[config.mk]
export PLATFORM = asap7
export DESIGN_NAME = alu
export DESIGN_NICKNAME = d
export VERILOG_FILES = /design/src/rtl/alu_pkg.sv /design/src/rtl/alu_addsub.sv /design/src/rtl/alu.sv
export SDC_FILE = /design/constraint.sdc
export NUM_CORES = 1
export LEC_CHECK = 0
export BUFFER_PORTS_ARGS = -buffer_cell BUFx2_ASAP7_75t_R
export CORE_MARGIN = 1
export CORE_UTILIZATION = 53
export CORNER = BC
export CTS_CLUSTER_SIZE = 28
export DETAILED_ROUTE_END_ITERATION = 10
export PLACE_DENSITY = 0.8
export SYNTH_ARGS = -nofsm -noshare
export SYNTH_HDL_FRONTEND = slang
export SYNTH_SLANG_ARGS = --single-unit
[constraint.sdc]
# times in ps, capacitances in fF
create_clock -name clk -period 625 [get_ports clk]
set_clock_uncertainty 5 [all_clocks]
set_input_delay 125 -clock clk [delete_from_list [all_inputs] [get_ports clk]]
set_output_delay 125 -clock clk [all_outputs]
set_load 0.5 [all_outputs]
[src/rtl/alu_pkg.sv]
// -----------------------------------------------------------------------------
// alu_pkg
//   Shared constants for the MIPS execute-stage ALU and its ALU-control decoder.
//   Contents:
//     ALU_WIDTH          default datapath width
//     ALU_AND .. ALU_NOR 4-bit operation codes (standard MIPS ALU-control table)
// -----------------------------------------------------------------------------
package alu_pkg;

    localparam int ALU_WIDTH = 32;

    localparam logic [3:0] ALU_AND = 4'b0000;
    localparam logic [3:0] ALU_OR  = 4'b0001;
    localparam logic [3:0] ALU_ADD = 4'b0010;
    localparam logic [3:0] ALU_SUB = 4'b0110;
    localparam logic [3:0] ALU_SLT = 4'b0111;
    localparam logic [3:0] ALU_NOR = 4'b1100;

    // Codes that run the shared adder in subtract mode.
    function automatic logic is_subtract(input logic [3:0] op);
        return (op == ALU_SUB) || (op == ALU_SLT);
    endfunction

endpackage

[src/rtl/alu_addsub.sv]
// -----------------------------------------------------------------------------
// alu_addsub
//   Single WIDTH-bit adder shared by ADD, SUB and SLT. Subtract is done by
//   inverting operand B and injecting a carry-in of 1 (two's complement).
//   Ports:
//     a_i    in  WIDTH  operand A
//     b_i    in  WIDTH  operand B
//     sub_i  in  1      1 = a - b, 0 = a + b
//     sum_o  out WIDTH  result modulo 2^WIDTH (carry/borrow discarded)
//     ovf_o  out 1      signed overflow of the selected operation
// -----------------------------------------------------------------------------
module alu_addsub #(
    parameter int WIDTH = 32
) (
    input  logic [WIDTH-1:0] a_i,
    input  logic [WIDTH-1:0] b_i,
    input  logic             sub_i,
    output logic [WIDTH-1:0] sum_o,
    output logic             ovf_o
);

    logic [WIDTH-1:0] b_eff;
    logic [WIDTH-1:0] cin;

    always_comb begin
        b_eff = sub_i ? ~b_i : b_i;
        cin   = {{(WIDTH-1){1'b0}}, sub_i};
        sum_o = a_i + b_eff + cin;
        // Overflow when the effective addends share a sign and the sum does not.
        // For subtract, b_eff carries the inverted sign of b, so this becomes
        // "operand signs differ and result sign differs from a".
        ovf_o = (a_i[WIDTH-1] == b_eff[WIDTH-1]) && (sum_o[WIDTH-1] != a_i[WIDTH-1]);
    end

endmodule

[src/rtl/alu.sv]
// -----------------------------------------------------------------------------
// alu
//   32-bit integer ALU for the single-cycle MIPS execute stage. Produces a
//   combinational result/zero/overflow for same-cycle use, plus a registered
//   copy (one clk of latency) for a pipelined consumer. There is no
//   handshake: new operands are accepted every cycle and the registered
//   outputs simply follow the combinational ones one edge later.
//   Ports:
//     clk         in  1      rising-edge clock
//     reset       in  1      async active-high; clears *_q outputs only
//     var1        in  WIDTH  operand A (rs)
//     var2        in  WIDTH  operand B (rt or sign-extended immediate)
//     aluControl  in  4      operation select (alu_pkg codes)
//     aluout      out WIDTH  combinational result
//     zero        out 1      1 iff aluout == 0
//     overflow    out 1      signed overflow, ADD/SUB only
//     aluout_q    out WIDTH  aluout registered
//     zero_q      out 1      zero registered
//     overflow_q  out 1      overflow registered
// -----------------------------------------------------------------------------
module alu
    import alu_pkg::*;
#(
    parameter int WIDTH = ALU_WIDTH
) (
    input  logic             clk,
    input  logic             reset,
    input  logic [WIDTH-1:0] var1,
    input  logic [WIDTH-1:0] var2,
    input  logic [3:0]       aluControl,
    output logic [WIDTH-1:0] aluout,
    output logic             zero,
    output logic             overflow,
    output logic [WIDTH-1:0] aluout_q,
    output logic             zero_q,
    output logic             overflow_q
);

    logic [WIDTH-1:0] sum;
    logic             sum_ovf;
    logic             slt_bit;

    alu_addsub #(.WIDTH(WIDTH)) u_addsub (
        .a_i   (var1),
        .b_i   (var2),
        .sub_i (is_subtract(aluControl)),
        .sum_o (sum),
        .ovf_o (sum_ovf)
    );

    // Sign of (var1 - var2) corrected by overflow gives a signed less-than that
    // holds across the sign boundary.
    assign slt_bit = sum[WIDTH-1] ^ sum_ovf;

    always_comb begin
        aluout   = '0;
        overflow = 1'b0;
        case (aluControl)
            ALU_AND: aluout = var1 & var2;
            ALU_OR:  aluout = var1 | var2;
            ALU_ADD: begin
                aluout   = sum;
                overflow = sum_ovf;
            end
            ALU_SUB: begin
                aluout   = sum;
                overflow = sum_ovf;
            end
            ALU_SLT: aluout = {{(WIDTH-1){1'b0}}, slt_bit};
            ALU_NOR: aluout = ~(var1 | var2);
            default: begin
                aluout   = '0;
                overflow = 1'b0;
            end
        endcase
    end

    assign zero = ~|aluout;

    // Output register bank.
    logic [WIDTH-1:0] aluout_d;
    logic             zero_d;
    logic             overflow_d;

    assign aluout_d   = aluout;
    assign zero_d     = zero;
    assign overflow_d = overflow;

    always_ff @(posedge clk or posedge reset) begin
        if (reset) begin
            aluout_q   <= '0;
            zero_q     <= 1'b0;
            overflow_q <= 1'b0;
        end else begin
            aluout_q   <= aluout_d;
            zero_q     <= zero_d;
            overflow_q <= overflow_d;
        end
    end

endmodule

==> results of run 1 <==
[cells by family after synthesis]
kind of cell             Yosys count  synth area share
XOR/XNOR                         100            0.1572
flip-flops                        34            0.1252
AND/OR/NAND/NOR                  256            0.2406
other                              1         0.0004249
buffers and inverters            179            0.1158
adder cells (fa/ha/maj)            6          0.008356
AO/OA/AOI/OAI                    287            0.3524
[registers in the layout, summed over array words and instances, names as in the netlist]
| signal | cells |
|---|---|
| aluout_q | 32 |
| overflow_q | 1 |
| zero_q | 1 |
[metal layers]
metal | up-vias | global-route usage | wire length (um)
M5 | 0 | 0.02130 | 56
M6 | 0 | 0 | 0
M2 | 4764 | 0.2831 | 900
M1 | 3345 | - | -
M7 | - | 0 | 0
M4 | 83 | 0.02935 | 355
M3 | 664 | 0.2248 | 1150
[worst paths after layout]
check	from	to	slack, ps	cells after the start
setup / recovery	aluControl[2]	zero	9	15
hold / removal	var1[1]	aluout_q[1]	104	2
max in group asynchronous	reset	aluout_q[19]	454	2
min in group asynchronous	reset	aluout_q[8]	125	2
[where the power goes]
| part | leakage [nW] | internal (mW) | switching (mW) |
|---|---|---|---|
| Clock | 0.734 | 0.0332 | 0.0278 |
| Sequential | 3.59 | 0.0641 | 0.00208 |
| Combinational | 68.5 | 0.156 | 0.143 |
[cells in the final DEF (no fill, tap or decap), types with 22 or more instances in the layout]
cell type	n
OA21x2	33
AND2x2	44
AO221x1	32
TIEHIx1	34
OR4x1	22
NAND2x1	33
NOR2x1	41
AND3x1	28
OA211x2	40
XNOR2x2	68
BUFx2	135
AO32x1	24
BUFx3	41
INVx1	91
AO21x1	81
DFFASRHQNx1	34
XOR2x2	22
[Yosys cell counts, drive strengths merged]
cell type / n
OR2: 16
DFFASRHQN: 34
AND3: 30
XNOR2: 78
OA222: 1
OA211: 40
NAND3: 8
TIEHI: 1
XOR2: 22
AND2: 44
OAI22: 2
OA21: 33
OR4: 22
OA33: 1
OR5: 9
AO221: 34
NOR3: 4
OA22: 1
AO22: 2
AOI22: 2
AO21: 83
AND5: 10
AOI21: 15
NAND2: 33
INV: 94
AO31: 15
AOI221: 1
OA31: 13
AO32: 24
MAJ: 5
OAI21: 8
OR3: 20
AND4: 19
NOR2: 41
BUF: 85
OA221: 2
AOI211: 3
FA: 1
AO211: 7
[worst max-delay path: cells and delay by family]
family | cells | cell delay (ps)
xor gates and xnor gates | 1 | 14
and+or+nand+nor | 5 | 132
AOI/OAI and AO/OA | 5 | 121
buffers and inverters | 4 | 82
[layout make-up]
type | instances | area [um^2]
Inverter | 94 | 4.330
Tap cell | 102 | 2.974
Clock inverter | 1 | 0.1021
Sequential cell | 34 | 12.89
Tie cell | 34 | 1.487
Timing Repair Buffer | 183 | 14.49
Fill cell | 1106 | 75.92
Clock buffer | 7 | 0.8165
Multi-Input combinational cell | 649 | 78.09
[through the flow]
stage               utilization  setup TNS, ps  worst slack, ps  instance area (um^2)  instances
floorplan                     -         -6.484           -6.484                 104.9        896
global placement         0.5975              0            11.13                 114.2       1096
detailed placement       0.5975              0            9.058                 114.2       1096
CTS                      0.6024              0            8.128                 115.1       1104
global route             0.6027              0            2.019                 115.2       1104
finish                   0.6027              0            8.859                 115.2       1104
==> run metrics, run 1 <==
CTS clk-pin slew, worst paths=16 ps; Clk Tree Root Cell=BUFx4; Tmin final=616.1 ps; mapped cell area=102.9 um^2; ANT cells=0; outcome=completed; Max-Cap Viols=0; Vert. Die Dim=15.94 um; postcts setup bufs=0; CTS tree=done; arrival time worst endpoint=486 ps; vias=8856; DRT Wirelength=2462 um; cts repair resizes=0; main area contributors after synthesis=DFFASRHQNx1, XNOR2x2, AO21x1; violation count after the first detailed-route iteration=280; power density cells=3699 nW/um^2; Initial DRT Pass Iterations=4; Rel. slew slack=0.3651; fmax=1.623 GHz; RSZ-0062 raised after global routing=no; synth warn=1; drt via density=8.022; maximum clock path buffer count=2; Ports=138; Total Power=426.0 uW; nets=1072; P&R area growth vs syn=11.88%; cts bufs inserted=5; Remaining DRCs=0; total global-route track usage=0.1151; final setup fails=0; worst vdd ir=1330 uV; Final ANT Viol Nets=0; vias in the first global route=7871; Tightest Pin Transition=203.2 ps; GPL Wtd Cong=0.5867; Unique masters post-synth=51; synthesized flop and latch total=34; largest net degree at the start of global routing=47; first-pass GRT wire length=3800 um; Max Slew Vio Count=0; Routed WL per cell=2.230 um; Post-DP HPWL=1936 um; synthesized instance count=863; Worst setup EP type=output pin; Worst Hold Class=in -> reg; share of layout cells above drive strength 1=0.4711; H-Tree Depth=2; gr ovfl total=0; area share of the largest cell type after synthesis=0.1252; startpoint types=primary input; CP Cell Sequence=BUFx3 -> BUFx3 -> AND5x1 -> OR4x1 -> OR4x1 -> OA211x2 -> OA211x2 -> OA211x2 -> OA222x2 -> BUFx3 -> XNOR2x1 -> AO21x1 -> NOR2x1 -> AND4x2 -> BUFx2; CP max stage cell=BUFx3; top cell type by total area after synthesis=DFFASRHQNx1; final hold slack=104.5 ps; Std-Cell Rows=51; Worst EP required=495 ps; Final Hold Fails=0; CP max FO=34; core area=191.1 um^2; die area=254.0 um^2; slowest cell delay on critical path=38 ps; clock sinks=34; # port buffers=137; Final Cycle Share=0.9858; # hold bufs at CTS=0; register area share after synthesis=0.1252; critical path type=in -> out; Die Width=15.94 um; leakage=72.81 nW; synthesized area per cell=0.1193 um^2; Starting Density=0.5387
(Power assumes the default switching activity.)
==> run 2: changes to the inputs <==
- CORE_MARGIN: 1 -> 3
==> run 2 against run 1 <==
Combinational power about the same. Highest routed layer unchanged. Count of clock-buffer cells in the layout down 2. Final cell count down 1.1%. First-iteration DRC count down 16%. Largest cell class unchanged. Fmax up 0.14%. Wire length up 11%. Critical endpoint unchanged. Critical path depth up 2. Sequential share of layout area up 0.10 points. Setup slack better by 0.85 ps. Non-clock buffer count down 10. Core utilization up 0.65 points.
==> run metrics, run 2 (same netlist as run 1, synthesis figures left out) <==
outcome=completed; Remaining DRCs=0 (unchanged); clock network fraction of total power=0.125 (-0.018); postcts setup bufs=0 (unchanged); die area=397.5 um^2 (+56%); leakage=71.88 nW (-1.3%); startpoint types=primary input; Worst Hold Class=in -> reg; Die Width=19.94 um (+25%); vias in the first global route=7693 (-2.3%); Starting Density=0.5495 (+0.01077); # hold bufs at CTS=0 (unchanged); switch share=0.4215 (+0.01679); Initial DRT Pass Iterations=4 (unchanged); sw power=174.5 uW (+1.2%); maximum clock path buffer count=2 (unchanged); Routed WL per cell=2.512 um (+13%); Rel. slew slack=0.3887 (+0.02361); Final Hold Fails=0 (unchanged); Post-DP HPWL=2220 um (+15%); drt via density=8.046 (+0.30%); Finished Layout Cells=1092 (-1.1%); clock sinks=34 (unchanged); Tightest Pin Transition=195.6 ps (-7.557 ps); RSZ-0062 raised after global routing=no; final setup fails=0 (unchanged); core area=187.4 um^2 (-2.0%); Max Slew Vio Count=0 (unchanged); fmax=1.625 GHz (+0.14%); cts repair resizes=0 (unchanged); cts bufs inserted=5 (unchanged); vias=8786 (-0.79%); H-Tree Depth=2 (unchanged); power density cells=3627 nW/um^2 (-1.9%); CP max stage cell=OA211x2; gr ovfl total=0 (unchanged); final hold slack=103.9 ps (-0.5780 ps); slowest cell delay on critical path=32 ps (-7 ps); # port buffers=137 (unchanged); CP Cell Sequence=BUFx4f -> INVx8 -> AND3x4 -> XNOR2x2 -> FAx1 -> OA21x2 -> OA33x2 -> OA211x2 -> NOR2x1 -> XOR2x2 -> AO221x1 -> OR4x1 -> OR4x1 -> NOR3x1 -> AND5x1 -> AND4x2 -> BUFx2; first-pass GRT wire length=4113 um (+8.2%); arrival time worst endpoint=485 ps (about the same); ANT cells=0 (unchanged); Sequential Power Share=0.160 (+0.005); Clk Tree Root Cell=BUFx4; Total Power=414.0 uW (-2.8%); Worst setup EP type=output pin; commonest non-fill, non-tap cell in the layout=BUFx2; nets=1062 (-0.93%); critical path type=in -> out; Std-Cell Rows=50 (-2.0%); Vert. Die Dim=19.94 um (+25%); GPL Wtd Cong=0.5961 (+1.6%); CP max FO=3 (-91%); total global-route track usage=0.07941 (-0.03565); Max-Cap Viols=0 (unchanged); Ports=138 (unchanged); Inst Count DP=1084 (-1.1%); Final ANT Viol Nets=0 (unchanged); Biggest register=aluout_q; violation count after the first detailed-route iteration=235 (-16%); Pint=239.4 uW (-5.6%); Largest register FFs=32 (unchanged); Worst EP required=495 ps (about the same); worst vdd ir=1019 uV (-23%); most frequent cells in the layout=BUFx2, INVx1, AO21x1; CTS clk-pin slew, worst paths=17 ps (about the same); Tmin final=615.3 ps (-0.8525 ps); Final Cycle Share=0.9845 (-0.001364); DRT Wirelength=2743 um (+11%); share of layout cells above drive strength 1=0.4657 (-0.005332); P&R area growth vs syn=10.88%; Worst path most repeated cell=OR4x1; CTS tree=done; largest net degree at the start of global routing=47 (unchanged); biggest regs=aluout_q: 32 flops, overflow_q: 1 flops, zero_q: 1 flops; combinational power share=0.715 (+0.013)
-- run 2: worst max-delay path, delay by kind of cell --
kind | cells | cell delay, ps
AND/OR/NAND/NOR | 7 | 149
AO/OA/AOI/OAI | 4 | 109
XOR/XNOR | 2 | 43
buffers and inverters | 3 | 35
adder cells (fa/ha/maj) | 1 | 21
-- run 2: worst paths after layout --
path | slack, ps | endpoint | start | cells after the start
max in group asynchronous | 460 | aluout_q[30] | reset | 2
min | 104 | aluout_q[1] | var1[1] | 2
max | 10 | zero | aluControl[3] | 17
min in group asynchronous | 128 | aluout_q[11] | reset | 2
-- run 2: layout make-up --
type                            count  area, um^2
Tie cell                           34       1.487
Clock buffer                        5      0.5103
Timing Repair Buffer              173       13.68
Clock inverter                      3      0.2479
Multi-Input combinational cell    649       78.09
Sequential cell                    34       12.89
Tap cell                          100       2.916
Inverter                           94       4.330
Fill cell                        1109       73.21
-- run 2: metal layers --
metal	vias to the layer above	track usage	routed length [um]
M2	4736	0.1877	965
M5	0	0.03040	168
M4	95	0.03395	468
M6	0	0	0
M7	-	0	0
M3	635	0.1377	1140
M1	3320	-	-
-- run 2: per-stage QoR --
stage               utilization  instance area [um^2]  setup TNS [ps]  setup WS, ps
floorplan                     -                 104.9          -6.484        -6.484
global placement         0.6045                 113.3               0         8.409
detailed placement       0.6045                 113.3               0         3.927
CTS                      0.6086                 114.0               0         3.902
global route             0.6093                 114.1               0        0.3477
finish                   0.6093                 114.1               0         9.712
-- run 2: power by group through the flow --
stage | combinational, mW | sequential, mW | clock [mW]
CTS | 0.296 | 0.0662 | 0.0525
floorplan | 0.245 | 0.0675 | 0
global placement | 0.294 | 0.0677 | 0
finish | 0.296 | 0.0661 | 0.0519
global route | 0.309 | 0.0664 | 0.0546
detailed placement | 0.295 | 0.0677 | 0
==> run 3: changes to the inputs <==
- CORE_UTILIZATION: 53 -> 33
- PLACE_DENSITY: 0.8 -> default
- TNS_END_PERCENT: default -> 100
==> run 3 against run 2 <==
Die area is 41% higher. Setup slack got worse by 4.4 ps. Total power up 3.6%. Final cell count up 5.4%. Clock power rose by 3%. Critical path depth fell by 2. Sequential share of layout area is 0.36 points lower. Design area grew 3.3%. Non-clock buffer count increased by 31. Combinational power up 5%. Global-route usage shrank 1.5 points. Largest cell class unchanged.
==> run metrics, run 3 (same netlist as run 1, synthesis figures left out) <==
vias=8875 (+1.0%); Pint=249.0 uW (+4.0%); cell class contributing the biggest share of worst-path delay=compound AO/OA/AOI/OAI gates; # hold bufs at CTS=0 (unchanged); power density cells=3638 nW/um^2 (+0.31%); setup TNS=0 ps (unchanged); Inst Count DP=1143 (+5.4%); Final Hold Fails=0 (unchanged); ANT cells=0 (unchanged); sw power=179.9 uW (+3.1%); first-pass GRT wire length=4581 um (+11%); # port buffers=137 (unchanged); arrival time worst endpoint=490 ps (+4 ps); Worst Hold Class=in -> reg; Max-Cap Viols=0 (unchanged); Worst EP required=495 ps (about the same); total global-route track usage=0.06427 (-0.01514); commonest non-fill, non-tap cell in the layout=BUFx2; CP max stage cell=OR3x1; Remaining DRCs=0 (unchanged); GPL Wtd Cong=0.5664 (-5.0%); CTS tree=done; Tmin final=619.6 ps (+4.351 ps); largest net degree at the start of global routing=47 (unchanged); biggest regs=aluout_q: 32 flops, overflow_q: 1 flops, zero_q: 1 flops; M4 GRT Util=0.02583 (-0.008120); Ports=138 (unchanged); Sequential Power Share=0.154 (-0.006); Biggest register=aluout_q; Die Width=23.66 um (+19%); slowest cell delay on critical path=34 ps (+2 ps); P&R area growth vs syn=14.53%; Tightest Pin Transition=208.0 ps (+12.39 ps); Critical Path Stages=15 (-2); Std-Cell Rows=64 (+28%); violation count after the first detailed-route iteration=192 (-18%); drt via density=7.711 (-4.2%); Final ANT Viol Nets=0 (unchanged); Total Power=429.0 uW (+3.6%); maximum clock path buffer count=2 (unchanged); hold depth=2 (unchanged); M2 Use GR=0.1459 (-0.04173); Routed WL per cell=2.723 um (+8.4%); startpoint types=primary input; Final Cycle Share=0.9914 (+0.006962); final core utilization=0.3876 (-0.2217); postcts setup bufs=0 (unchanged); CTS clk-pin slew, worst paths=18 ps (about the same); worst vdd ir=771.1 uV (-24%); CP Cell Sequence=BUFx6f -> BUFx4 -> OR3x1 -> BUFx6f -> OA211x2 -> AO211x2 -> OA211x2 -> OA211x2 -> OA211x2 -> OA222x2 -> MAJx2 -> NAND3x1 -> AND3x1 -> AND4x2 -> BUFx3; Starting Density=0.3384 (-0.2111); final setup fails=0 (unchanged); Initial DRT Pass Iterations=4 (unchanged); RSZ-0062 raised after global routing=yes; CP max FO=34 (+31); clock sinks=34 (unchanged); Clk Tree Root Cell=BUFx4; nets=1093 (+2.9%); crit path buf inv count=4 (+1); gr ovfl total=0 (unchanged); Finished Layout Cells=1151 (+5.4%); core area=304.2 um^2 (+62%); Largest register FFs=32 (unchanged); die area=559.9 um^2 (+41%); Rel. slew slack=0.3500 (-0.03871); Worst setup EP type=output pin; cts bufs inserted=5 (unchanged); leakage=74.55 nW (+3.7%); final hold slack=101.1 ps (-2.814 ps); H-Tree Depth=2 (unchanged); Post-DP HPWL=2546 um (+15%); most frequent cells in the layout=BUFx2, INVx1, AO21x1; Worst path most repeated cell=OA211x2; clock network fraction of total power=0.124 (about the same); combinational power share=0.722 (+0.007); Vert. Die Dim=23.66 um (+19%); outcome=completed; M3 Resource Use GR=0.1162 (-0.02150); switch share=0.4195 (-0.002021); Max Slew Vio Count=0 (unchanged); critical path type=in -> out; DRT Wirelength=3134 um (+14%); GR peak layer=M2; fmax=1.614 GHz (-0.70%); share of layout cells above drive strength 1=0.4819 (+0.01619); vias in the first global route=7755 (+0.81%)
[run 3: layer usage]
layer,vias to the layer above,share of wire,wire length [um]
M1,3383,-,-
M2,4872,0.39,1231
M3,513,0.43,1352
M4,107,0.11,353
M5,0,0.063,197
M6,0,0,0
M7,-,0,0
[run 3: worst paths after layout]
path / slack (ps) / endpoint / start
setup / recovery: 5 / zero / aluControl[3]
max in group asynchronous: 455 / aluout_q[19] / reset
min in group asynchronous: 130 / aluout_q[10] / reset
hold / removal: 101 / aluout_q[1] / var1[1]
[run 3: area by class of cell]
class | count | area, um^2
Fill cell | 1601 | 186.3
Multi-Input combinational cell | 649 | 78.09
Timing Repair Buffer | 204 | 16.62
Sequential cell | 34 | 12.89
Inverter | 94 | 4.330
Tap cell | 128 | 3.732
Tie cell | 34 | 1.487
Clock buffer | 5 | 0.5103
Clock inverter | 3 | 0.2479
[run 3: per-stage QoR]
stage,cell area [um^2],setup slack (ps)
2_1_floorplan,104.9,-6.484
3_3_place_gp,116.7,-1.314
3_5_place_dp,116.7,-3.264
4_1_cts,117.5,0.1056
5_1_grt,117.9,-5.740
6_report,117.9,5.360
[run 3: power groups by stage]
stage | logic (mW) | registers, mW | clock network, mW
CTS | 0.310 | 0.0661 | 0.0555
finish | 0.310 | 0.0661 | 0.0532
global placement | 0.308 | 0.0676 | 0
floorplan | 0.245 | 0.0675 | 0
global route | 0.324 | 0.0664 | 0.0582
detailed placement | 0.310 | 0.0677 | 0
[run 3: what timing repair did]
action                                  CTS  global route
pin swaps                                 8            11
gates resized for setup                   4             9
endpoints found under the setup margin    1             1
